Note: the PDK is modified. The flow below ran on ASAP7 with modified .lib files, in which the cells' delays, pin capacitances and power were randomly rescaled. The results are therefore not those of the original ASAP7. The other PDK files (.lef, .gds, wire RC) are unchanged.

===== src/rtl/lcd_bus_pkg.sv =====
// -----------------------------------------------------------------------------
// lcd_bus_pkg
// Shared definitions for the 16-bit 8080-style TFT bus engines.
//   - lcd_state_t : read-engine FSM state encoding
//   - *_DEF       : default phase timings for the 80 MHz system clock
//   - READ_ID / RAMRD : common controller command words
//   - lcd_ctrl_t / ctrl_for() : pin-control levels decoded from an FSM state
// No ports (package).
// -----------------------------------------------------------------------------
package lcd_bus_pkg;

    typedef enum logic [3:0] {
        IDLE        = 4'd0,
        REQ         = 4'd1,
        CMD_LO      = 4'd2,
        CMD_HI      = 4'd3,
        TURN        = 4'd4,
        RD_LO       = 4'd5,
        RD_HI       = 4'd6,
        FIN         = 4'd7,
        WAIT_EN_LOW = 4'd8
    } lcd_state_t;

    // Phase timings in clk_80MHz cycles (12.5 ns each).
    localparam int T_WRL_DEF       = 3;
    localparam int T_WRH_DEF       = 3;
    localparam int T_TURN_DEF      = 2;
    localparam int T_RDL_DEF       = 8;
    localparam int T_RDH_DEF       = 8;
    localparam int DUMMY_READS_DEF = 1;

    // Width of the phase down-counter; phases up to 256 cycles.
    localparam int PHASE_W = 8;

    localparam logic [15:0] READ_ID = 16'h00D3;
    localparam logic [15:0] RAMRD   = 16'h002E;

    // Pin-control levels; cs/wr/rd active-low, rs = 0 selects command.
    typedef struct packed {
        logic cs;
        logic rs;
        logic wr;
        logic rd;
        logic oe;
        logic req;
        logic done;
    } lcd_ctrl_t;

    localparam lcd_ctrl_t CTRL_IDLE = '{cs: 1'b1, rs: 1'b1, wr: 1'b1, rd: 1'b1,
                                        oe: 1'b0, req: 1'b0, done: 1'b0};

    // Control levels that hold for the whole time the FSM sits in state s.
    function automatic lcd_ctrl_t ctrl_for(input lcd_state_t s);
        lcd_ctrl_t c;
        c = CTRL_IDLE;
        case (s)
            REQ: begin
                c.req = 1'b1;
            end
            CMD_LO: begin
                c.req = 1'b1; c.cs = 1'b0; c.rs = 1'b0; c.oe = 1'b1; c.wr = 1'b0;
            end
            CMD_HI: begin
                c.req = 1'b1; c.cs = 1'b0; c.rs = 1'b0; c.oe = 1'b1;
            end
            // oe drops on the same edge RS rises, so RS never sees a driven bus.
            TURN: begin
                c.req = 1'b1; c.cs = 1'b0;
            end
            RD_LO: begin
                c.req = 1'b1; c.cs = 1'b0; c.rd = 1'b0;
            end
            RD_HI: begin
                c.req = 1'b1; c.cs = 1'b0;
            end
            FIN: begin
                c.done = 1'b1;
            end
            default: begin
                c = CTRL_IDLE;
            end
        endcase
        return c;
    endfunction

endpackage


===== src/rtl/lcd_phase_timer.sv =====
// -----------------------------------------------------------------------------
// lcd_phase_timer
// Loadable down-counter used to time each bus phase. Loaded with
// (phase length - 1) on the edge that enters a phase; zero is high during the
// last cycle of the phase.
// Ports:
//   clk      in   system clock
//   rst      in   asynchronous active-high reset
//   load     in   load load_val this cycle
//   load_val in   W  value to load
//   zero     out  counter is zero
// -----------------------------------------------------------------------------
module lcd_phase_timer #(
    parameter int W = 8
) (
    input  logic         clk,
    input  logic         rst,
    input  logic         load,
    input  logic [W-1:0] load_val,
    output logic         zero
);

    logic [W-1:0] cnt;

    always_ff @(posedge clk or posedge rst) begin
        if (rst) begin
            cnt <= '0;
        end else if (load) begin
            cnt <= load_val;
        end else if (cnt != '0) begin
            cnt <= cnt - 1'b1;
        end
    end

    assign zero = (cnt == '0);

endmodule


===== src/rtl/lcd_bus_reader.sv =====
// -----------------------------------------------------------------------------
// lcd_bus_reader
// Read-side engine for the 16-bit 8080-style TFT bus (clk_80MHz domain).
// Acquires the shared pins, writes one command word, turns the bus around,
// then issues DUMMY_READS + rd_count LCD_RD strobes, returning every
// non-dummy word with a one-cycle dout_valid strobe.
//
// Build option: LCD_RD_INREG_EN
//   defined   - LCD_DATA_i goes through an input register; words are captured
//               at the end of the first RD_HI cycle, so dout/dout_valid come
//               one cycle later. Requires T_RDH >= 2.
//   undefined - LCD_DATA_i captured directly on the edge that ends RD_LO.
//
// Request handshake (en/done): the requester raises en and holds it until it
// sees the one-cycle done pulse. cmd and rd_count are sampled on the accepting
// edge (IDLE with en=1). After done the engine waits for en=0 before it can
// accept again, so an en left high after done never starts a second transfer;
// en dropping mid-transfer is ignored.
//
// Ports:
//   clk, rst          clock; asynchronous active-high reset
//   en, cmd, rd_count request, command word, number of words to return
//   done              one-cycle completion pulse
//   dout, dout_valid  last captured word; one-cycle strobe per word
//   bus_req, bus_gnt  shared-pin arbitration (gnt sampled only in REQ)
//   LCD_CS/RS/WR/RD   bus controls (active-low except RS, 0 = command)
//   LCD_DATA_o/_oe/_i data out, tristate enable (1 = drive), data in
//   dbg_state         current FSM state (lcd_state_t encoding)
// -----------------------------------------------------------------------------
module lcd_bus_reader
    import lcd_bus_pkg::*;
#(
    parameter int T_WRL       = T_WRL_DEF,
    parameter int T_WRH       = T_WRH_DEF,
    parameter int T_TURN      = T_TURN_DEF,
    parameter int T_RDL       = T_RDL_DEF,
    parameter int T_RDH       = T_RDH_DEF,
    parameter int DUMMY_READS = DUMMY_READS_DEF
) (
    input  logic        clk,
    input  logic        rst,
    input  logic        en,
    input  logic [15:0] cmd,
    input  logic [7:0]  rd_count,
    output logic        done,
    output logic [15:0] dout,
    output logic        dout_valid,
    output logic        bus_req,
    input  logic        bus_gnt,
    output logic        LCD_CS,
    output logic        LCD_RS,
    output logic        LCD_WR,
    output logic        LCD_RD,
    output logic [15:0] LCD_DATA_o,
    output logic        LCD_DATA_oe,
    input  logic [15:0] LCD_DATA_i,
    output logic [3:0]  dbg_state
);

    lcd_state_t         state, state_d;
    lcd_ctrl_t          ctrl;
    logic [15:0]        cmd_q;
    logic [8:0]         total_q;   // DUMMY_READS + rd_count, 9 bits so 3 + 255 does not wrap
    logic [8:0]         idx;       // strobes completed so far
    logic               ph_zero;
    logic               ph_load;
    logic [PHASE_W-1:0] ph_len;
    logic               rd_end;    // edge that ends an RD_LO phase
    logic               keep;      // current strobe is past the dummy reads
    logic               cap_en;
    logic [15:0]        cap_data;

    assign dbg_state = state;
    assign rd_end    = (state == RD_LO) && ph_zero;
    assign keep      = (idx >= 9'(DUMMY_READS));

    // ---------------- next-state ----------------
    always_comb begin
        state_d = state;
        unique case (state)
            IDLE:        if (en)      state_d = REQ;
            REQ:         if (bus_gnt) state_d = CMD_LO;
            CMD_LO:      if (ph_zero) state_d = CMD_HI;
            CMD_HI:      if (ph_zero) state_d = TURN;
            TURN:        if (ph_zero) state_d = (total_q == '0) ? FIN : RD_LO;
            RD_LO:       if (ph_zero) state_d = RD_HI;
            // idx was already advanced at the end of RD_LO.
            RD_HI:       if (ph_zero) state_d = (idx < total_q) ? RD_LO : FIN;
            FIN:                      state_d = WAIT_EN_LOW;
            WAIT_EN_LOW: if (!en)     state_d = IDLE;
            default:                  state_d = IDLE;
        endcase
    end

    // Phase length loaded on every state entry.
    always_comb begin
        ph_load = (state_d != state);
        ph_len  = '0;
        case (state_d)
            CMD_LO:  ph_len = PHASE_W'(T_WRL - 1);
            CMD_HI:  ph_len = PHASE_W'(T_WRH - 1);
            TURN:    ph_len = PHASE_W'(T_TURN - 1);
            RD_LO:   ph_len = PHASE_W'(T_RDL - 1);
            RD_HI:   ph_len = PHASE_W'(T_RDH - 1);
            default: ph_len = '0;
        endcase
    end

    lcd_phase_timer #(
        .W (PHASE_W)
    ) u_timer (
        .clk      (clk),
        .rst      (rst),
        .load     (ph_load),
        .load_val (ph_len),
        .zero     (ph_zero)
    );

    // ---------------- state and registered pins ----------------
    always_ff @(posedge clk or posedge rst) begin
        if (rst) begin
            state      <= IDLE;
            ctrl       <= CTRL_IDLE;
            LCD_DATA_o <= '0;
        end else begin
            state      <= state_d;
            ctrl       <= ctrl_for(state_d);
            LCD_DATA_o <= (state_d == CMD_LO || state_d == CMD_HI) ? cmd_q : '0;
        end
    end

    assign LCD_CS      = ctrl.cs;
    assign LCD_RS      = ctrl.rs;
    assign LCD_WR      = ctrl.wr;
    assign LCD_RD      = ctrl.rd;
    assign LCD_DATA_oe = ctrl.oe;
    assign bus_req     = ctrl.req;
    assign done        = ctrl.done;

    // ---------------- request latch and strobe counter ----------------
    always_ff @(posedge clk or posedge rst) begin
        if (rst) begin
            cmd_q   <= '0;
            total_q <= '0;
            idx     <= '0;
        end else begin
            if (state == IDLE && en) begin
                cmd_q   <= cmd;
                total_q <= 9'(DUMMY_READS) + {1'b0, rd_count};
                idx     <= '0;
            end
            if (rd_end) begin
                idx <= idx + 9'd1;
            end
        end
    end

    // ---------------- capture path ----------------
`ifdef LCD_RD_INREG_EN
    logic [15:0] din_q;
    logic        cap_pend;

    // din_q holds the pins as seen on the RD_LO-ending edge; it is committed
    // to dout one cycle later, inside the first RD_HI cycle.
    always_ff @(posedge clk or posedge rst) begin
        if (rst) begin
            din_q    <= '0;
            cap_pend <= 1'b0;
        end else begin
            din_q    <= LCD_DATA_i;
            cap_pend <= rd_end && keep;
        end
    end

    assign cap_en   = cap_pend;
    assign cap_data = din_q;
`else
    assign cap_en   = rd_end && keep;
    assign cap_data = LCD_DATA_i;
`endif

    always_ff @(posedge clk or posedge rst) begin
        if (rst) begin
            dout       <= '0;
            dout_valid <= 1'b0;
        end else begin
            dout_valid <= cap_en;
            if (cap_en) begin
                dout <= cap_data;
            end
        end
    end

endmodule


===== config.mk =====
export PLATFORM = asap7
export DESIGN_NAME = lcd_bus_reader
export DESIGN_NICKNAME = d
export VERILOG_FILES = /design/src/rtl/lcd_bus_pkg.sv /design/src/rtl/lcd_phase_timer.sv /design/src/rtl/lcd_bus_reader.sv
export SDC_FILE = /design/constraint.sdc
export NUM_CORES = 1
export LEC_CHECK = 0
export BC_NLDM_LIB_FILES = /design/modified/asap7sc7p5t_AO_RVT_FF_nldm_211120.lib /design/modified/asap7sc7p5t_INVBUF_RVT_FF_nldm_220122.lib /design/modified/asap7sc7p5t_OA_RVT_FF_nldm_211120.lib /design/modified/asap7sc7p5t_SIMPLE_RVT_FF_nldm_211120.lib /design/modified/asap7sc7p5t_SEQ_RVT_FF_nldm_220123.lib
export BUFFER_PORTS_ARGS = -buffer_cell BUFx2_ASAP7_75t_R
export CORE_UTILIZATION = 44
export CORNER = BC
export CTS_BUF_LIST = BUFx8_ASAP7_75t_R
export DETAILED_ROUTE_END_ITERATION = 10
export GPL_ROUTABILITY_DRIVEN = 0
export PLACE_DENSITY = 0.64
export SLEW_MARGIN = 5
export SYNTH_ARGS = -nofsm -noshare
export SYNTH_HDL_FRONTEND = slang
export SYNTH_SLANG_ARGS = --single-unit

===== constraint.sdc =====
# times in ps, capacitances in fF
create_clock -name clk -period 547 [get_ports clk]
set_clock_uncertainty 15 [all_clocks]
set_input_delay 54.7 -clock clk [delete_from_list [all_inputs] [get_ports clk]]
set_output_delay 54.7 -clock clk [all_outputs]
set_load 0.5 [all_outputs]

===== asap7_excerpts/config.mk =====
# Excerpt of asap7/config.mk
# The design's config.mk overrides what is set with ?=.
export DONT_USE_CELLS          = *x1p*_ASAP7* *xp*_ASAP7*
export DONT_USE_CELLS          += SDF* ICG*
export IO_PLACER_H             ?= M4
export IO_PLACER_V             ?= M5
export PLACE_DENSITY ?= 0.60
export MIN_ROUTING_LAYER       ?= M2
export MIN_CLK_ROUTING_LAYER   ?= M4
export MAX_ROUTING_LAYER       ?= M7

===== asap7_excerpts/tech.lef =====
# Excerpt of asap7/lef/asap7_tech_1x_201209.lef
LAYER M1
  TYPE ROUTING ;
  DIRECTION VERTICAL ;
  PITCH 0.036 ;
  WIDTH 0.018 ;
END M1
LAYER M2
  TYPE ROUTING ;
  DIRECTION HORIZONTAL ;
  WIDTH 0.018 ;
  PITCH 0.045 0.036 ;
END M2
LAYER M3
  TYPE ROUTING ;
  DIRECTION VERTICAL ;
  PITCH 0.036 ;
  WIDTH 0.018 ;
END M3
LAYER M4
  TYPE ROUTING ;
  DIRECTION HORIZONTAL ;
  PITCH 0.048 ;
  WIDTH 0.024 ;
END M4
LAYER M5
  TYPE ROUTING ;
  DIRECTION VERTICAL ;
  PITCH 0.048 ;
  WIDTH 0.024 ;
END M5
LAYER M6
  TYPE ROUTING ;
  DIRECTION HORIZONTAL ;
  PITCH 0.064 ;
  WIDTH 0.032 ;
END M6
LAYER M7
  TYPE ROUTING ;
  DIRECTION VERTICAL ;
  PITCH 0.064 ;
  WIDTH 0.032 ;
  TYPE ROUTING ;
  DIRECTION VERTICAL ;
END M7
# Excerpt of asap7/lef/asap7sc7p5t_28_R_1x_220121a.lef
SITE asap7sc7p5t
  CLASS CORE ;
  SIZE 0.054 BY 0.270 ;
END asap7sc7p5t

===== asap7_excerpts/setRC.tcl =====
# Excerpt of asap7/setRC.tcl
# Resistance in kohm and capacitance in fF, per um of wire. Final timing uses extracted values instead.
set_layer_rc -layer M2 -resistance 4.62311E-02 -capacitance 1.84542E-01
set_layer_rc -layer M3 -resistance 3.63251E-02 -capacitance 1.53955E-01
set_layer_rc -layer M4 -resistance 2.03083E-02 -capacitance 1.89434E-01
set_layer_rc -layer M5 -resistance 1.93005E-02 -capacitance 1.71593E-01
set_layer_rc -layer M6 -resistance 1.18619E-02 -capacitance 1.76146E-01
set_layer_rc -layer M7 -resistance 1.25311E-02 -capacitance 1.47030E-01
set_wire_rc -signal -resistance 3.23151E-02 -capacitance 1.73323E-01
set_wire_rc -clock -resistance 5.13971E-02 -capacitance 1.44549E-01

===== asap7_excerpts/modified/cells.lib =====
/* modified .lib: these are not the original PDK's values */
/* Excerpt of the modified library that the flow read. It holds, for a selection of cell families,
   the type with the most total area after synthesis of run 1. It also covers part of the worst
   setup path after synthesis of run 1. Delay tables are given for some arcs of that path, cut to
   the rows and columns near its slews and loads. Of an arc's conditions, only those that set its
   delay on the path are kept. The other tables are samples, cut to their first index points. Units
   and nominal conditions, the same in each file, are given once. Other cells, attributes and tables
   are omitted. */
/* /design/modified/asap7sc7p5t_AO_RVT_FF_nldm_211120.lib (modified) */
library (asap7sc7p5t_AO_RVT_FF_nldm_211120) {
  delay_model : table_lookup;
  capacitive_load_unit (1,ff);
  leakage_power_unit : "1pW";
  time_unit : "1ps";
  voltage_unit : "1V";
  nom_voltage : 0.77;
  lu_table_template (delay_template_7x7_x1) {
    variable_1 : input_net_transition;
    variable_2 : total_output_net_capacitance;
  }
  cell (AOI21x1_ASAP7_75t_R) {
    area : 0.11664;
    leakage_power () {
      value : 82.4085;
    }
    pin (Y) {
      direction : output;
      function : "(!A1 * !B) + (!A2 * !B)";
      timing () {
        related_pin : "A1";
        timing_sense : negative_unate;
        timing_type : combinational;
        cell_rise (delay_template_7x7_x1) {
          index_1 ("5, 10");
          index_2 ("0.36, 0.72");
          values ( \
            "4.29706, 5.04315", \
            "4.97401, 5.80343" \
          );
        }
      }
    }
    pin (A1) {
      direction : input;
      capacitance : 1.2026;
    }
    pin (A2) {
      direction : input;
      capacitance : 1.05708;
    }
    pin (B) {
      direction : input;
      capacitance : 1.20437;
    }
  }
}
/* /design/modified/asap7sc7p5t_INVBUF_RVT_FF_nldm_220122.lib (modified) */
library (asap7sc7p5t_INVBUF_RVT_FF_nldm_211120) {
  lu_table_template (delay_template_7x7_x1) {
    variable_1 : input_net_transition;
    variable_2 : total_output_net_capacitance;
  }
  cell (BUFx2_ASAP7_75t_R) {
    area : 0.0729;
    leakage_power () {
      value : 105.244;
    }
    pin (Y) {
      direction : output;
      function : "A";
      timing () {
        related_pin : "A";
        timing_sense : positive_unate;
        timing_type : combinational;
        cell_rise (delay_template_7x7_x1) {
          index_1 ("5, 10");
          index_2 ("1.44, 2.88, 5.76");
          values ( \
            "9.88141, 11.6623, 14.8201", \
            "11.0687, 12.8451, 16.0048" \
          );
        }
      }
    }
    pin (A) {
      direction : input;
      capacitance : 0.519338;
    }
  }
  cell (INVx1_ASAP7_75t_R) {
    area : 0.04374;
    leakage_power () {
      value : 20.5482;
    }
    pin (Y) {
      direction : output;
      function : "!A";
      timing () {
        related_pin : "A";
        timing_sense : negative_unate;
        timing_type : combinational;
        cell_rise (delay_template_7x7_x1) {
          index_1 ("5, 10, 20");
          index_2 ("0.72, 1.44");
          values ( \
            "5.97175, 8.24243", \
            "7.67116, 10.176", \
            "10.0762, 13.4033" \
          );
        }
      }
    }
    pin (A) {
      direction : input;
      capacitance : 0.656367;
    }
  }
}
/* /design/modified/asap7sc7p5t_OA_RVT_FF_nldm_211120.lib (modified) */
library (asap7sc7p5t_OA_RVT_FF_nldm_211120) {
  lu_table_template (delay_template_7x7_x1) {
    variable_1 : input_net_transition;
    variable_2 : total_output_net_capacitance;
  }
  power_lut_template (power_template_7x7_x1) {
    variable_1 : input_transition_time;
    variable_2 : total_output_net_capacitance;
  }
  cell (OA211x2_ASAP7_75t_R) {
    area : 0.11664;
    pin (Y) {
      direction : output;
      function : "(A1 * B * C) + (A2 * B * C)";
      timing () {
        related_pin : "A1";
        timing_sense : positive_unate;
        timing_type : combinational;
        cell_rise (delay_template_7x7_x1) {
          index_1 ("5, 10, 20");
          index_2 ("1.44, 2.88, 5.76, 11.52");
          values ( \
            "24.3923, 28.0268, 34.0296, 44.5153", \
            "26.1812, 29.695, 35.7267, 46.2159", \
            "29.6252, 33.2244, 39.2334, 49.7301" \
          );
        }
      }
    }
    pin (A1) {
      direction : input;
      capacitance : 0.524931;
    }
    pin (A2) {
      direction : input;
      capacitance : 0.553306;
    }
    pin (B) {
      direction : input;
      capacitance : 0.423906;
    }
    pin (C) {
      direction : input;
      capacitance : 0.433843;
    }
  }
  cell (OA21x2_ASAP7_75t_R) {
    area : 0.10206;
    leakage_power () {
      value : 127.864;
    }
    pin (Y) {
      direction : output;
      function : "(A1 * B) + (A2 * B)";
      timing () {
        related_pin : "A1";
        timing_sense : positive_unate;
        timing_type : combinational;
        cell_rise (delay_template_7x7_x1) {
          index_1 ("20, 40, 80");
          index_2 ("1.44, 2.88");
          values ( \
            "25.3028, 28.4875", \
            "30.5235, 33.7879", \
            "37.4529, 40.7615" \
          );
        }
      }
      internal_power () {
        related_pin : "B";
        when : "(!A1 * A2)";
        rise_power (power_template_7x7_x1) {
          index_1 ("5, 10, 20");
          index_2 ("1.44, 2.88");
          values ( \
            "0.165825, 0.173499", \
            "0.161319, 0.168484", \
            "0.157687, 0.162814" \
          );
        }
      }
    }
    pin (A1) {
      direction : input;
      capacitance : 0.599806;
    }
    pin (A2) {
      direction : input;
      capacitance : 0.629035;
    }
    pin (B) {
      direction : input;
      capacitance : 0.617231;
    }
  }
}
/* /design/modified/asap7sc7p5t_SIMPLE_RVT_FF_nldm_211120.lib (modified) */
library (asap7sc7p5t_SIMPLE_RVT_FF_nldm_250407) {
  lu_table_template (delay_template_7x7) {
    variable_1 : input_net_transition;
    variable_2 : total_output_net_capacitance;
  }
  power_lut_template (power_template_7x7) {
    variable_1 : input_transition_time;
    variable_2 : total_output_net_capacitance;
  }
  cell (AND3x1_ASAP7_75t_R) {
    area : 0.08748;
    cell_leakage_power : 74.1546;
    leakage_power () {
      value : 74.1546;
    }
    pin (Y) {
      direction : output;
      function : "(A * B * C)";
    }
    pin (A) {
      direction : input;
      capacitance : 0.54879;
    }
    pin (B) {
      direction : input;
      capacitance : 0.514455;
    }
    pin (C) {
      direction : input;
      capacitance : 0.54215;
    }
  }
  cell (AND5x2_ASAP7_75t_R) {
    area : 0.2916;
    pin (Y) {
      direction : output;
      function : "(A * B * C * D * E)";
      timing () {
        related_pin : "C";
        timing_sense : positive_unate;
        timing_type : combinational;
        cell_rise (delay_template_7x7) {
          index_1 ("10, 20, 40");
          index_2 ("5.76, 11.52");
          values ( \
            "32.6303, 40.9731", \
            "34.1819, 42.529", \
            "36.7852, 45.2184" \
          );
        }
      }
    }
    pin (A) {
      direction : input;
      capacitance : 0.912769;
    }
    pin (B) {
      direction : input;
      capacitance : 0.872424;
    }
    pin (C) {
      direction : input;
      capacitance : 0.899128;
    }
    pin (D) {
      direction : input;
      capacitance : 0.871156;
    }
    pin (E) {
      direction : input;
      capacitance : 0.861311;
    }
  }
  cell (NAND2x1_ASAP7_75t_R) {
    area : 0.08748;
    cell_leakage_power : 81.0553;
    leakage_power () {
      value : 81.0553;
    }
    pin (Y) {
      direction : output;
      function : "(!A) + (!B)";
      timing () {
        related_pin : "A";
        timing_sense : negative_unate;
        timing_type : combinational;
        cell_rise (delay_template_7x7) {
          index_1 ("5, 10");
          index_2 ("0.72, 1.44, 2.88");
          values ( \
            "5.66111, 7.12276, 9.96399", \
            "6.85761, 8.32799, 11.1886" \
          );
        }
      }
      internal_power () {
        related_pin : "B";
        rise_power (power_template_7x7) {
          index_1 ("5, 10, 20");
          index_2 ("0.72, 1.44");
          values ( \
            "0.163165, 0.178392", \
            "0.148816, 0.162027", \
            "0.143743, 0.151647" \
          );
        }
      }
    }
    pin (A) {
      direction : input;
      capacitance : 1.13293;
    }
    pin (B) {
      direction : input;
      capacitance : 1.13458;
    }
  }
  cell (NOR2x1_ASAP7_75t_R) {
    area : 0.08748;
    cell_leakage_power : 59.176;
    leakage_power () {
      value : 59.176;
    }
    pin (Y) {
      direction : output;
      function : "(!A * !B)";
      timing () {
        related_pin : "A";
        timing_sense : negative_unate;
        timing_type : combinational;
        cell_rise (delay_template_7x7) {
          index_1 ("5, 10, 20");
          index_2 ("0.72, 1.44, 2.88");
          values ( \
            "6.10934, 7.81028, 11.1371", \
            "7.20671, 8.96194, 12.3054", \
            "8.62048, 10.7132, 14.4283" \
          );
        }
      }
    }
    pin (A) {
      direction : input;
      capacitance : 0.904235;
    }
    pin (B) {
      direction : input;
      capacitance : 0.916478;
    }
  }
  cell (OR3x1_ASAP7_75t_R) {
    area : 0.08748;
    cell_leakage_power : 88.8242;
    leakage_power () {
      value : 88.8242;
    }
    pin (Y) {
      direction : output;
      function : "(A) + (B) + (C)";
      timing () {
        related_pin : "A";
        timing_sense : positive_unate;
        timing_type : combinational;
        cell_rise (delay_template_7x7) {
          index_1 ("5, 10, 20");
          index_2 ("0.72, 1.44");
          values ( \
            "7.48915, 9.04958", \
            "8.54415, 10.1066", \
            "9.9852, 11.5701" \
          );
        }
      }
    }
    pin (A) {
      direction : input;
      capacitance : 0.477197;
    }
    pin (B) {
      direction : input;
      capacitance : 0.447627;
    }
    pin (C) {
      direction : input;
      capacitance : 0.471776;
    }
  }
  cell (TIEHIx1_ASAP7_75t_R) {
    area : 0.04374;
    cell_leakage_power : 0.968628;
    leakage_power () {
      value : 0.968628;
    }
    pin (H) {
      direction : output;
      function : "1";
    }
  }
  cell (XNOR2x1_ASAP7_75t_R) {
    area : 0.17496;
    pin (Y) {
      direction : output;
      function : "(A * B) + (!A * !B)";
      timing () {
        related_pin : "B";
        timing_sense : positive_unate;
        timing_type : combinational;
        when : "A";
        cell_fall (delay_template_7x7) {
          index_1 ("40, 80");
          index_2 ("0.72, 1.44");
          values ( \
            "26.689, 28.8869", \
            "33.965, 36.2606" \
          );
        }
      }
    }
    pin (A) {
      direction : input;
      capacitance : 1.47947;
    }
    pin (B) {
      direction : input;
      capacitance : 1.49533;
    }
  }
  cell (XNOR2x2_ASAP7_75t_R) {
    area : 0.16038;
    cell_leakage_power : 101.881;
    leakage_power () {
      value : 101.881;
    }
    pin (Y) {
      direction : output;
      function : "(A * B) + (!A * !B)";
    }
    pin (A) {
      direction : input;
      capacitance : 0.952371;
    }
    pin (B) {
      direction : input;
      capacitance : 0.892619;
    }
  }
}
/* /design/modified/asap7sc7p5t_SEQ_RVT_FF_nldm_220123.lib (modified) */
library (asap7sc7p5t_SEQ_RVT_FF_nldm_220123) {
  lu_table_template (delay_template_7x7) {
    variable_1 : input_net_transition;
    variable_2 : total_output_net_capacitance;
  }
  power_lut_template (passive_power_template_7x1) {
    variable_1 : input_transition_time;
  }
  cell (DFFASRHQNx1_ASAP7_75t_R) {
    area : 0.37908;
    leakage_power () {
      value : 148.723;
    }
    pin (QN) {
      direction : output;
      function : "IQN";
      timing () {
        related_pin : "CLK";
        timing_sense : non_unate;
        timing_type : rising_edge;
        cell_fall (delay_template_7x7) {
          index_1 ("5, 10");
          index_2 ("2.88, 5.76");
          values ( \
            "57.5106, 69.3596", \
            "59.4022, 71.2476" \
          );
        }
      }
    }
    pin (CLK) {
      direction : input;
      capacitance : 0.382396;
      internal_power () {
        when : "(!D * !RESETN * !SETN * !QN)";
        rise_power (passive_power_template_7x1) {
          index_1 ("5, 10");
          values ( \
            "0.34119, 0.336253" \
          );
        }
      }
    }
    pin (D) {
      direction : input;
      capacitance : 0.473806;
    }
    pin (RESETN) {
      direction : input;
      capacitance : 0.610211;
    }
    pin (SETN) {
      direction : input;
      capacitance : 0.88499;
    }
    ff (IQN,IQNN) {
      clear : "!SETN";
      clocked_on : "CLK";
      next_state : "!D";
      preset : "!RESETN";
    }
  }
}

Results with the modified .lib:
=== Word level (Yosys, flattened, before mapping) ===
Index checks and enable logic that the tools add are counted.

* Bits in latches: 0
* Bits of input ports: 44
* Logic and storage cells: 74
* Memory bits (writable): 0
* Output and inout port bits: 44
* ROM bits: 0
* Bits in registers: 86
* Memories: 0

* Div/mod/pow operators: 0
* Multiply operators: 0
* Reductions and logical operators: 14
* $lt $le $gt $ge: 2
* Multiplexer cells: 24
* $add $sub $neg: 3
* Eq/ne operators: 16
* Shift operators: 0
* Bitwise gates (word level): 0

{| class="wikitable"
|+ Operator list
! operator !! number
|-
| 4-bit one-hot mux with 9 select lines || 1
|-
| 4-bit by 3-bit == test with 1-bit output, second input constant || 8
|-
| 4-bit two-way mux || 8
|-
| 9-bit two-way mux || 2
|-
| 4-bit by 2-bit == test with 1-bit output, second input constant || 4
|-
| 16-bit two-way mux || 1
|-
| 8-bit two-way mux || 2
|-
| 1-bit by 8-bit adder with 9-bit output, first input constant || 1
|-
| 9-bit by 1-bit adder with 9-bit output, second input constant || 1
|-
| 9-bit by 1-bit greater-or-equal comparator with 1-bit output, second input constant || 1
|-
| 9-bit logical NOT || 1
|-
| 9-bit < comparator || 1
|-
| 3-bit one-hot mux with 3 select lines || 1
|-
| 4-bit by 1-bit == test with 1-bit output, second input constant || 2
|-
| 8-bit logical NOT || 1
|-
| 8-bit nonzero test || 1
|-
| 8-bit by 1-bit subtractor with 8-bit output, second input constant || 1
|-
| 1-bit two-way mux || 7
|-
| 6-bit OR reduction || 1
|-
| 5-bit OR reduction || 1
|-
| 4-bit == test, second input constant || 1
|-
| 4-bit logical NOT || 1
|-
| 2-bit two-way mux || 2
|-
| 4-bit != test || 1
|-
| 4 further kinds || 8
|}

=== Longest topological paths before layout ===
Gate-level depths: netlist of run 1.

* Depth in word-level cells: 8
* Depth in mapped cells: 10
* Depth with buffers taken out: 9

=== Modules after synthesis ===
Synthesis of run 1 repeated with hierarchy kept, for this count alone.

* Cell total of the unflattened synthesis: 418
* Area, all modules: 63.788 µm²

{| class="wikitable"
|+ By module, submodules not included
! module !! instances !! cells each !! area each (µm²) !! sequential area each (µm²)
|-
| lcd_bus_reader || 1 || 377 || 57.037 || 29.568
|-
| lcd_phase_timer || 1 || 41 || 6.751 || 3.033
|}

=== Least setup slack after synthesis of run 1 ===
OpenSTA, ideal clock, no wires.

* Kind: reg2reg
* Start point: reg total_q[7]
* End point: reg u_timer.cnt[1]
* Data required time: 513.8 ps
* Data arrival time: 256.6 ps
* Setup slack: 257.3 ps
* Cell stages (with the launch flop): 8
* Path buffers: 0
* Setup time: 18.2 ps
* Clock period less this slack: 289.7 ps
* Path through: DFFASRHQNx1 > XNOR2x1 > OA211x2 > OA211x2 > OAI21x1 > AND5x2 > OA211x2 > OA21x2

* Longest elaborated chain between the ends: 8
* Elaborated cells on any way between the ends: 18
* Classes of those cells: 1 x order compare; 6 x eq/ne; 7 x mux; 4 x reduce/logical

{| class="wikitable"
|+ RTL lines
! element !! line !! source
|-
| from (decl) || lcd_bus_reader.sv:63 || <nowiki>logic [8:0] total_q;</nowiki>
|-
| from (signal assigned) || lcd_bus_reader.sv:149 || <nowiki>total_q <= 9'(DUMMY_READS) + {1'b0, rd_count};</nowiki>
|-
| 9-bit < comparator / 9-bit logical NOT (equally long branches) || lcd_bus_reader.sv:88, lcd_bus_reader.sv:85 ||
|-
| 2-bit two-way mux (on tied branches) || lcd_bus_reader.sv:88, lcd_bus_reader.sv:85 ||
|-
| 4-bit two-way mux (on tied branches) || lcd_bus_reader.sv:88, lcd_bus_reader.sv:85 ||
|-
| 4-bit one-hot mux with 9 select lines * || lcd_bus_reader.sv:80 || <nowiki>unique case (state)</nowiki>
|-
| 4-bit by 2-bit == test with 1-bit output / 4-bit by 3-bit == test with 1-bit output (equally long branches) || lcd_bus_reader.sv:99 || <nowiki>case (state_d)</nowiki>
|-
| 2-bit OR reduction (no line) || -- ||
|-
| 3-bit one-hot mux with 3 select lines || lcd_bus_reader.sv:99 ||
|-
| 8-bit two-way mux || lcd_phase_timer.sv:28 || <nowiki>end else if (load) begin</nowiki>
|-
| to (signal assigned) || lcd_phase_timer.sv:29 || <nowiki>cnt <= load_val;</nowiki>
|-
| to (signal assigned) || lcd_phase_timer.sv:31 || <nowiki>cnt <= cnt - 1'b1;</nowiki>
|-
| to (decl) || lcd_phase_timer.sv:23 || <nowiki>logic [W-1:0] cnt;</nowiki>
|}

Mark *: on every way between the ends. The rest lies on a longest branch, timed or not.
A chain may end at the register's enable or synchronous reset.

=== Final worst setup path of run 1 ===
* Start point: reg state[1], in the netlist dbg_state[1]
* End point: reg u_timer.cnt[1]

* Longest elaborated chain between the ends: 6
* Elaborated cells on any way between the ends: 29
* Classes of those cells: 14 x eq/ne; 11 x mux; 4 x reduce/logical

{| class="wikitable"
|+ RTL lines
! element !! line !! source
|-
| from (decl) || lcd_bus_reader.sv:60 || <nowiki>lcd_state_t state, state_d;</nowiki>
|-
| from (signal assigned) || lcd_bus_reader.sv:126 || <nowiki>state <= state_d;</nowiki>
|-
| 4-bit == test (tied with other cells) || lcd_bus_reader.sv:80 ||
|-
| 4-bit one-hot mux with 9 select lines || lcd_bus_reader.sv:80 ||
|-
| 4-bit by 2-bit == test with 1-bit output / 4-bit by 3-bit == test with 1-bit output (equally long branches) || lcd_bus_reader.sv:99 ||
|-
| 2-bit OR reduction (no line) || -- ||
|-
| 3-bit one-hot mux with 3 select lines || lcd_bus_reader.sv:99 ||
|-
| 8-bit two-way mux || lcd_phase_timer.sv:28 ||
|}

Parallel ways exist; a longest one is shown, timed or not.

=== Cells and area after synthesis of run 1, for the excerpt's cell types ===
{| class="wikitable"
|+ Cells by type
! library cell !! number !! total area (µm²)
|-
| DFFASRHQNx1 || 86 || 32.601
|-
| OA21x2 || 49 || 5.001
|-
| NAND2x1 || 33 || 2.887
|-
| INVx1 || 63 || 2.756
|-
| NOR2x1 || 26 || 2.274
|-
| BUFx2 || 24 || 1.750
|-
| OR3x1 || 18 || 1.575
|-
| AOI21x1 || 13 || 1.516
|-
| AND3x1 || 16 || 1.400
|-
| XNOR2x2 || 5 || 0.802
|-
| OA211x2 || 5 || 0.583
|-
| XNOR2x1 || 2 || 0.350
|-
| AND5x2 || 1 || 0.292
|-
| TIEHIx1 || 1 || 0.044
|-
| other types (20) || 83 || 8.821
|-
| all cells || 425 || 62.650
|}

=== Worst setup path after synthesis of run 1, arc by arc ===
OpenSTA, ideal clock, no wires.

* Kind: reg2reg
* Launch clock arrival: 0.0 ps

{| class="wikitable"
|+ Arcs
! library cell !! arc !! transitions !! input transition (ps) !! load capacitance (fF) !! cell delay (ps) !! output arrival (ps)
|-
| DFFASRHQNx1 || CLK -> QN || rise -> fall || 0.0 || 4.26 || 61.3 || 61.3
|-
| XNOR2x1 || B -> Y || fall -> fall || 41.0 || 0.43 || 26.0 || 87.3
|-
| OA211x2 || C -> Y || fall -> fall || 14.3 || 1.52 || 38.1 || 125.4
|-
| OA211x2 || C -> Y || fall -> fall || 14.5 || 1.34 || 37.7 || 163.1
|-
| OAI21x1 || B -> Y || fall -> rise || 13.9 || 2.09 || 11.4 || 174.4
|-
| AND5x2 || C -> Y || rise -> rise || 23.5 || 0.52 || 27.0 || 201.5
|-
| OA211x2 || A1 -> Y || rise -> rise || 8.9 || 3.85 || 31.4 || 232.9
|-
| OA21x2 || A1 -> Y || rise -> rise || 22.1 || 0.47 || 23.7 || 256.6
|}

* Data arrival time: 256.6 ps
* Data required time: 513.8 ps
* Setup slack: 257.3 ps

Results with the modified .lib:
==> results of run 1 <==
## registers in the layout, summed over array words and instances (netlist names)
register and flops:
u_timer.cnt 8, bus_req 1, idx 9, dout 16
LCD_RS 1, LCD_RD 1, LCD_DATA_o 16, done 1
total_q 9, LCD_CS 1, dbg_state 4, LCD_DATA_oe 1
dout_valid 1, cmd_q 16, LCD_WR 1
## layer usage
metal  vias up  track usage [%]  routed length (um)
M1        1612                -                   -
M2        2254             16.2                 429
M3         206             13.4                 510
M4          72             2.32                  85
M5           0             3.68                  66
M6           0                0                   0
M7           -                0                   0
## logic make-up after synthesis
group           synth area share (%)
simple gates                    20.0
buf+inv                         7.80
other cells                   0.0698
compound gates                  17.8
xor+xnor                        2.35
flops                           52.0
## cell usage after synthesis, drive strengths merged
cell type	number	share of area [%]
AO32	1	0.19
BUF	27	3.4
OR2	8	1.1
XNOR2	7	1.8
NAND2	33	4.6
AO31	1	0.37
INV	63	4.4
AND2	12	1.7
OAI21	11	2.0
OA22	1	0.23
OA211	5	0.93
AO22	2	0.42
AND4	12	2.0
OA21	49	8.0
AO21	16	2.2
OAI22	1	0.23
TIEHI	1	0.070
AOI21	13	2.4
DFFASRHQN	86	52
XOR2	2	0.51
NAND3	1	0.26
AOI22	1	0.23
NOR2	26	3.6
AND5	3	0.84
AND3	16	2.2
OR3	20	2.8
AO221	2	0.47
OR4	5	0.81
## stage by stage
| stage | hold slack [ps] | utilization (%) |
|---|---|---|
| floorplan | 30.3 | - |
| global placement | 31.9 | 53.1 |
| detailed placement | 31.8 | 53.1 |
| CTS | 21.3 | 54.8 |
| global route | 20.3 | 54.8 |
| finish | 21.9 | 54.8 |
## final cells by class
type                    instances  area share [%]
clock buffers                  12            2.78
clock inverters                 4           0.309
inverters                      63            3.67
multi-input cells             248            33.3
flip-flops and latches         86            43.2
well taps                      86            3.32
tie cells                      86            4.98
repair buffers                 88            8.51
## worst paths after layout
check / startpoint / endpoint / slack (ps) / cells after the start
min in group asynchronous: rst / cmd_q[6] / 31 / 2
setup reg to reg: dbg_state[1] / u_timer.cnt[1] / 177 / 9
hold / removal: cmd[1] / cmd_q[1] / 22 / 2
setup / recovery: dbg_state[1] / u_timer.cnt[1] / 177 / 9
hold reg to reg: cmd_q[11] / LCD_DATA_o[11] / 31 / 1
max in group asynchronous: rst / LCD_RD / 391 / 3
## power by group
part           total, uW  switching, uW  internal [uW]  leakage, uW
clock                150           67.3           82.8      0.00229
combinational        411            214            196       0.0272
sequential           413           65.3            348      0.00755
total                974            347            627       0.0370
## cell usage in the layout, fill, tap and decap left out, types with 2 or more instances in the layout
cell	count
AND2x2	12
AND3x1	16
AND4x1	11
AND5x1	2
AO21x1	16
AO221x1	2
AO22x1	2
AOI21x1	13
BUFx2	87
BUFx8	12
DFFASRHQNx1	86
INVx1	64
INVx2	2
NAND2x1	33
NOR2x1	26
OA211x2	5
OA21x2	49
OAI21x1	11
OR2x2	8
OR3x1	18
OR3x2	2
OR4x1	5
TIEHIx1	86
XNOR2x1	2
XNOR2x2	5
XOR2x2	2
## critical path: cells and delay by family (launching register included)
kind                   cells  cell delay [ps]
DFF                        1               84
buffers and inverters      2               60
AOI/OAI and AO/OA          3              126
and+or+nand+nor            4               65
==> run_results.csv, run 1 <==
group,metric,value,unit
worst_setup_path,critPathLaunchType,"register",
finish,multi_input_area,25.1,sq um
timing,setup_viol,0,
run,drv_cap,0,
worst_setup_path,crit_type,"reg -> reg",
timing,setup_slack,177,ps
synth,syn_area_per_cell,0.147,sq um
detailed_routing,ant_nets,0,
global_routing,first_global_vias,3974,
synth,synth-seq-cells,86,
timing,drv_slew,0,
timing,tns,0,ps
floorplanning,top_level_ports,88,
worst_setup_path,cp_max_fo,20,
global_routing,grt_max_degree,50,
finish,synthToLayoutAreaGrowth,20.5,%
floorplanning,start_util,45.4,%
worst_setup_path,cp.required,546,ps
floorplanning,die_h,13.9,um
place,place_ws,175,ps
place,post-place-cells,657,
clocking,cts_tree,"done",
worst_setup_path,cp_common_cell,"INVx1",
place,place_area,73.2,sq um
timing,rsz0062_at_grt,"false",
finish,diodes,0,
synth,syn_area,62.7,sq um
detailed_routing,wl_per_cell,1.62,um
floorplanning,die_x,13.9,um
synth,synth.distinct_cells,34,
worst_setup_path,crit_arrival,369,ps
clocking,htreeDepth,3,
pwr,fin_total_pwr,974,uW
detailed_routing,firstDrtPassIters,4,
global_routing,track_usage,7.17,%
floorplanning,die_area,194,sq um
detailed_routing,vias,4144,
clocking,postCtsResizedCells,0,
floorplanning,std_cell_rows,43,
finish,register_area,32.6,sq um
finish,fin_nets,626,
timing,min_period_over_period,67.7,%
synth,yosys_warnings,1,
synth,syn_inst,425,
finish,fill_cells,778,
clocking,cts.sinks,86,
floorplanning,core-area,138,sq um
clocking,clk_path_buf_depth,2,
finish,drive_gt1_share,32.4,%
finish,final_area,75.5,sq um
detailed_routing,routed_wl,1090,um
clocking,cts_root_buf,"BUFx8",
timing,slew_headroom,36.3,%
worst_setup_path,critical_path.slowest_cell,"DFFASRHQNx1",
timing,fmax,2.70,GHz
global_routing,grt_overflow,0,
clocking,cts_hold_buf,0,
clocking,cts_made_buffers,9,
clocking,cts_setup_buffers,0,
status,status,"finished, final reports clean",
detailed_routing,drt_iter0_markers,79,
worst_setup_path,path_cells,"INVx1 > AND2x2 > OR2x2 > OAI21x1 > INVx1 > OR3x2 > NAND2x1 > OA211x2 > OA21x2",
timing,finalHoldViolCount,0,
worst_setup_path,end_kind,"register",
worst_setup_path,critPathMaxStageDelay,84,ps
place,dp_hpwl,822,um
pwr,p_leak,0.0370,uW
finish,finalNonFillerCells,673,
timing,worstMarginPinSlew,204,ps
synth,yosysSeqAreaShare,52.0,%
timing,fin_crit,370,ps
global_routing,grt_pass1_wl,1810,um
detailed_routing,vias_per_cell,6.16,
place,port_buffers,87,
pwr,peakVddDrop,2940,uV
pwr,cellPowerDensity,12900,nW/um^2
min_path,hold_class,"in -> reg",
detailed_routing,drc,0,
clocking,path_clk_slew,10,ps
clocking,worstSkewPairLatency,31,ps
Power figures use the tool's default switching activity.
==> run 2, diff against run 1 <==
==> constraint.sdc (replaced) <==
# times in ps, capacitances in fF
create_clock -name clk -period 348 [get_ports clk]
set_clock_uncertainty 15 [all_clocks]
set_input_delay 34.8 -clock clk [delete_from_list [all_inputs] [get_ports clk]]
set_output_delay 34.8 -clock clk [all_outputs]
set_load 0.5 [all_outputs]
Results with the modified .lib:
==> run_results.csv, run 2 (synthesis results as in run 1) <==
group,metric,value,unit
status,status,"finished, final reports clean",
pwr,peakVddDrop,4040,uV
place,dp_hpwl,842,um
detailed_routing,firstDrtPassIters,4,
worst_setup_path,cp.required,347,ps
floorplanning,std_cell_rows,43,
finish,drive_gt1_share,33.2,%
run,drv_cap,0,
min_path,hold_class,"in -> async",
finish,mostFrequentLayoutCell,"BUFx2",
floorplanning,top_level_ports,88,
detailed_routing,routed_wl,1120,um
clocking,clk_path_buf_depth,2,
worst_setup_path,rr_endpoint,"u_timer.cnt[1]",
clocking,htreeDepth,3,
timing,fmax,3.26,GHz
timing,slew_headroom,61.8,%
pwr,cellPowerDensity,20000,nW/um^2
global_routing,track_usage,7.45,%
clocking,cts_setup_buffers,0,
clocking,cts_hold_buf,0,
detailed_routing,drt_iter0_markers,117,
clocking,cts_root_buf,"BUFx8",
worst_setup_path,end_kind,"register",
finish,fin_nets,632,
timing,rsz0062_at_grt,"false",
finish,top_regs,"LCD_DATA_o: 16 flops, cmd_q: 16 flops, dout: 16 flops",
clocking,postCtsResizedCells,0,
global_routing,grt_pass1_wl,1870,um
worst_setup_path,critPathLaunchType,"register",
finish,fill_cells,753,
detailed_routing,drc,0,
clocking,cts_tree,"done",
timing,setup_viol,0,
worst_setup_path,reg2reg_depth,7,
global_routing,grt_max_degree,52,
detailed_routing,wl_per_cell,1.66,um
detailed_routing,vias,4241,
global_routing,grt_overflow,0,
timing,tns,0,ps
pwr,fin_total_pwr,1520,uW
worst_setup_path,rr_startpoint,"idx[7]",
detailed_routing,drt-m2-wl,425,um
detailed_routing,vias_per_cell,6.25,
finish,synthToLayoutAreaGrowth,21.0,%
floorplanning,die_x,13.9,um
detailed_routing,dr_wl_m4,94,um
timing,min_period_over_period,88.3,%
clocking,cts.sinks,86,
worst_setup_path,crit_type,"reg -> reg",
floorplanning,start_util,45.4,%
worst_setup_path,r2r_slack,41,ps
detailed_routing,wl_m3,543,um
worst_setup_path,cp_max_fo,7,
timing,worstMarginPinSlew,122,ps
floorplanning,die_h,13.9,um
finish,diodes,0,
place,post-place-cells,661,
floorplanning,die_area,194,sq um
timing,drv_slew,0,
finish,finalNonFillerCells,679,
clocking,worstSkewPairLatency,31,ps
worst_setup_path,crit_arrival,306,ps
timing,finalHoldViolCount,0,
clocking,cts_made_buffers,9,
detailed_routing,ant_nets,0,
global_routing,first_global_vias,3994,
finish,final_cell_mix,"89 x BUFx2, 86 x DFFASRHQNx1, 86 x TIEHIx1",
floorplanning,core-area,138,sq um
place,port_buffers,87,
clocking,path_clk_slew,9,ps
timing,fin_crit,307,ps
pwr,p_leak,0.0373,uW
## run 2: cell count changes in the layout (fill, tap and decap cells not counted), moves of 2 or more
cell / delta
BUFx2: +2
BUFx8: -2
INVx2: +3
BUFx3: +4
## run 2: per-layer routing
layer / GRT usage, % / part of all wire [%] / vias to the layer above
M1: - / - / 1625
M2: 16.8 / 38 / 2317
M3: 14.2 / 48 / 225
M4: 2.79 / 8.4 / 74
M5: 3.06 / 5.4 / 0
M6: 0 / 0 / 0
M7: 0 / 0 / -
## run 2: critical path, stage by stage (launching register included)
cell         delay, ps
DFFASRHQNx1         74
XNOR2x1             28
OA211x2             39
OA211x2             38
OAI21x1             12
AND5x2              27
OA211x2             32
OA21x2              24
## run 2: how the worst max path moves through the flow
stage               startpoint             end  slack (ps)  depth (start not counted)
floorplan           total_q[7]  u_timer.cnt[1]          58                          7
global route            idx[7]  u_timer.cnt[1]          35                          7
detailed placement      idx[7]  u_timer.cnt[1]          41                          7
finish                  idx[7]  u_timer.cnt[1]          41                          7
CTS                     idx[7]  u_timer.cnt[1]          41                          7
global placement        idx[7]  u_timer.cnt[1]          45                          7
## run 2: layout make-up
cell class / instances / area [sq um] / share of cell area [%]
Multi-Input combinational cell: 248 / 25.1 / 33.1
Clock buffer: 10 / 1.75 / 2.31
Tie cell: 86 / 3.76 / 4.96
Sequential cell: 86 / 32.6 / 43.0
Inverter: 63 / 2.77 / 3.65
Timing Repair Buffer: 94 / 6.93 / 9.13
Tap cell: 86 / 2.51 / 3.31
Clock inverter: 6 / 0.394 / 0.519
## run 2: metrics by stage
stage	hold slack (ps)	utilization (%)	cell area [sq um]	setup WS [ps]
floorplan	23.6	-	66.4	58.3
global placement	31.7	53.3	73.5	44.6
detailed placement	32.1	53.3	73.5	41.4
CTS	1.09	54.9	75.7	40.8
global route	0.328	55.0	75.8	34.9
finish	0.390	55.0	75.8	40.8
## run 2: power by group
group | total, uW | leakage (uW) | internal [uW] | switching (uW)
registers | 636 | 0.00755 | 546 | 89.9
clock network | 222 | 0.00200 | 111 | 110
logic | 659 | 0.0277 | 304 | 355
==> run 3, diff against run 2 <==
--- a/config.mk
+++ b/config.mk
@@ -5,6 +5,7 @@
 export SDC_FILE = /design/constraint.sdc
 export NUM_CORES = 1
 export LEC_CHECK = 0
+export ABC_AREA = 1
 export BC_NLDM_LIB_FILES = /design/modified/asap7sc7p5t_AO_RVT_FF_nldm_211120.lib /design/modified/asap7sc7p5t_INVBUF_RVT_FF_nldm_220122.lib /design/modified/asap7sc7p5t_OA_RVT_FF_nldm_211120.lib /design/modified/asap7sc7p5t_SIMPLE_RVT_FF_nldm_211120.lib /design/modified/asap7sc7p5t_SEQ_RVT_FF_nldm_220123.lib
 export BUFFER_PORTS_ARGS = -buffer_cell BUFx2_ASAP7_75t_R
 export CORE_UTILIZATION = 44
Results with the modified .lib:
==> run_results.csv, run 3 <==
group,metric,value,unit
worst_setup_path,critPathMaxStageDelay,74,ps
worst_setup_path,crit_arrival,265,ps
clocking,cts.sinks,86,
finish,drive_gt1_share,28.8,%
finish,multi_input_area,26.9,sq um
synth,synthFlopType,"DFFASRHQNx1",
timing,drv_slew,0,
worst_setup_path,cp_top_family,"simple AND/OR/NAND/NOR gates",
detailed_routing,wl_per_cell,1.60,um
global_routing,grt_pass1_wl,1930,um
pwr,power_switching_share,44.3,%
pwr,p_comb_share,48.0,%
timing,setup_slack,80.8,ps
synth,yosys_warnings,1,
finish,register_area,32.6,sq um
synth,syn_area,64.8,sq um
floorplanning,die_area,200,sq um
clocking,cts_setup_buffers,0,
synth,synth-seq-cells,86,
timing,whs,1.48,ps
clocking,htreeDepth,3,
detailed_routing,vias_per_cell,6.00,
global_routing,first_global_vias,4255,
worst_setup_path,critPathLaunchType,"register",
clocking,clk_path_buf_depth,2,
finish,fill_cells,805,
detailed_routing,ant_nets,0,
worst_setup_path,critical_path.slowest_cell,"DFFASRHQNx1",
synth,synth_largest_area_cell,"DFFASRHQNx1",
run,drv_cap,0,
synth,ys_top_cells_by_count,"86 x DFFASRHQNx1, 74 x INVx1, 52 x AO21x1",
synth,synth.area.top_cells,"DFFASRHQNx1 50%, AO21x1 7.0%, NAND2x1 6.6%",
global_routing,track_usage,7.51,%
worst_setup_path,cp.required,346,ps
place,port_buffers,87,
worst_setup_path,path_cells,"AND3x1 > AND2x4 > AO21x2 > AO21x1 > NAND2x2 > AOI21x1 > AND3x2",
status,status,"finished, final reports clean",
place,post-place-cells,698,
detailed_routing,drt_iter0_markers,110,
synth,synth.distinct_cells,39,
timing,tns,0,ps
worst_setup_path,end_kind,"register",
timing,fmax,3.74,GHz
detailed_routing,vias,4426,
worst_setup_path,cp.buffers_inverters,0,
finish,final_util,55.8,%
finish,finalNonFillerCells,738,
synth,syn_inst,450,
pwr,peakVddDrop,6450,uV
finish,diodes,0,
pwr,internal_power,882,uW
pwr,p_leak,0.0389,uW
timing,setup_viol,0,
floorplanning,die_h,14.1,um
floorplanning,start_util,45.1,%
finish,mostFrequentLayoutCell,"BUFx2",
worst_setup_path,crit_type,"reg -> reg",
place,place_ws,85.3,ps
timing,slew_headroom,66.6,%
detailed_routing,routed_wl,1180,um
clocking,path_clk_slew,10,ps
timing,finalHoldViolCount,0,
floorplanning,top_level_ports,88,
synth,syn_area_per_cell,0.144,sq um
pwr,p_switching,701,uW
finish,synthToLayoutAreaGrowth,23.8,%
place,dp_hpwl,854,um
global_routing,grt_max_degree,87,
clocking,cts_hold_buf,20,
detailed_routing,firstDrtPassIters,4,
finish,top_regs,"LCD_DATA_o: 16 flops, cmd_q: 16 flops, dout: 16 flops",
synth,yosysSeqAreaShare,50.3,%
pwr,cellPowerDensity,19700,nW/um^2
synth,async_reset_ff_share,100,%
clocking,cts_made_buffers,9,
pwr,seq_power_share,37.8,%
global_routing,grt_overflow,0,
pwr,pwr-share-clk,14.2,%
floorplanning,std_cell_rows,44,
finish,fin_nets,690,
finish,final_cell_mix,"112 x BUFx2, 86 x DFFASRHQNx1, 86 x TIEHIx1",
timing,worstMarginPinSlew,107,ps
floorplanning,die_x,14.1,um
timing,fin_crit,267,ps
synth,synth_top_area_share,50.3,%
min_path,hold_class,"in -> reg",
worst_setup_path,cp_max_fo,41,
clocking,cts_tree,"done",
clocking,cts_root_buf,"BUFx8",
timing,min_period_over_period,76.8,%
clocking,postCtsResizedCells,0,
clocking,worstSkewPairLatency,30,ps
floorplanning,core-area,144,sq um
timing,rsz0062_at_grt,"false",
detailed_routing,drc,0,
synth,yosysMostFrequentCell,"DFFASRHQNx1",
run 3: kinds of logic (layout without fill, tap and decap cells):
group           Yosys count  in the layout  synth area share, %
buf+inv                  98            213                 8.08
xor+xnor                  5              5                 1.24
other cells               1             86               0.0675
fa+ha+maj                 1              1                0.203
flops                    86             86                 50.3
simple gates            171            171                 26.3
compound gates           88             88                 13.8
run 3: path summary, 6_finish.rpt:
check | start | endpoint | slack (ps) | cells after the start
worst max-delay path | dbg_state[0] | u_timer.cnt[5] | 81 | 7
worst min-delay path | LCD_DATA_i[2] | dout[2] | 1 | 3
worst max register to register | dbg_state[0] | u_timer.cnt[5] | 81 | 7
worst min register to register | cmd_q[2] | LCD_DATA_o[2] | 31 | 1
max in group asynchronous | rst | LCD_CS | 244 | 4
min in group asynchronous | rst | dout[5] | 5 | 4
run 3: final cells by class:
| type | instances | area share (%) |
|---|---|---|
| clock buffer | 10 | 2.18 |
| clock inverter | 5 | 0.454 |
| inverter | 85 | 4.94 |
| multi-input combinational | 265 | 33.5 |
| sequential | 86 | 40.6 |
| tap | 88 | 3.20 |
| tie | 86 | 4.69 |
| timing repair buffer | 113 | 10.4 |
run 3: tightest hold or removal path: cells and delay by family:
family	cells	cell delay, ps
buf+inv	1	8
compound gates	1	9
simple gates	1	9
run 3: power groups by stage:
stage / combinational [uW] / clock [uW] / sequential (uW)
2_1_floorplan: 687 / 0 / 591
3_3_place_gp: 750 / 0 / 603
3_5_place_dp: 758 / 0 / 605
4_1_cts: 766 / 230 / 600
5_1_grt: 808 / 242 / 606
6_report: 760 / 224 / 599
run 3: metal layers:
layer	global-route usage (%)	wire, um	vias up
M1	-	-	1721
M2	16.2	447	2411
M3	14.7	561	242
M4	3.18	124	52
M5	2.89	47	0
M6	0	0	0
M7	0	0	-
run 3: through the flow:
step,cell area [sq um],power [uW]
6_report,80.2,1580
5_1_grt,80.2,1660
4_1_cts,79.9,1600
3_5_place_dp,76.3,1360
3_3_place_gp,76.3,1350
2_1_floorplan,68.5,1280
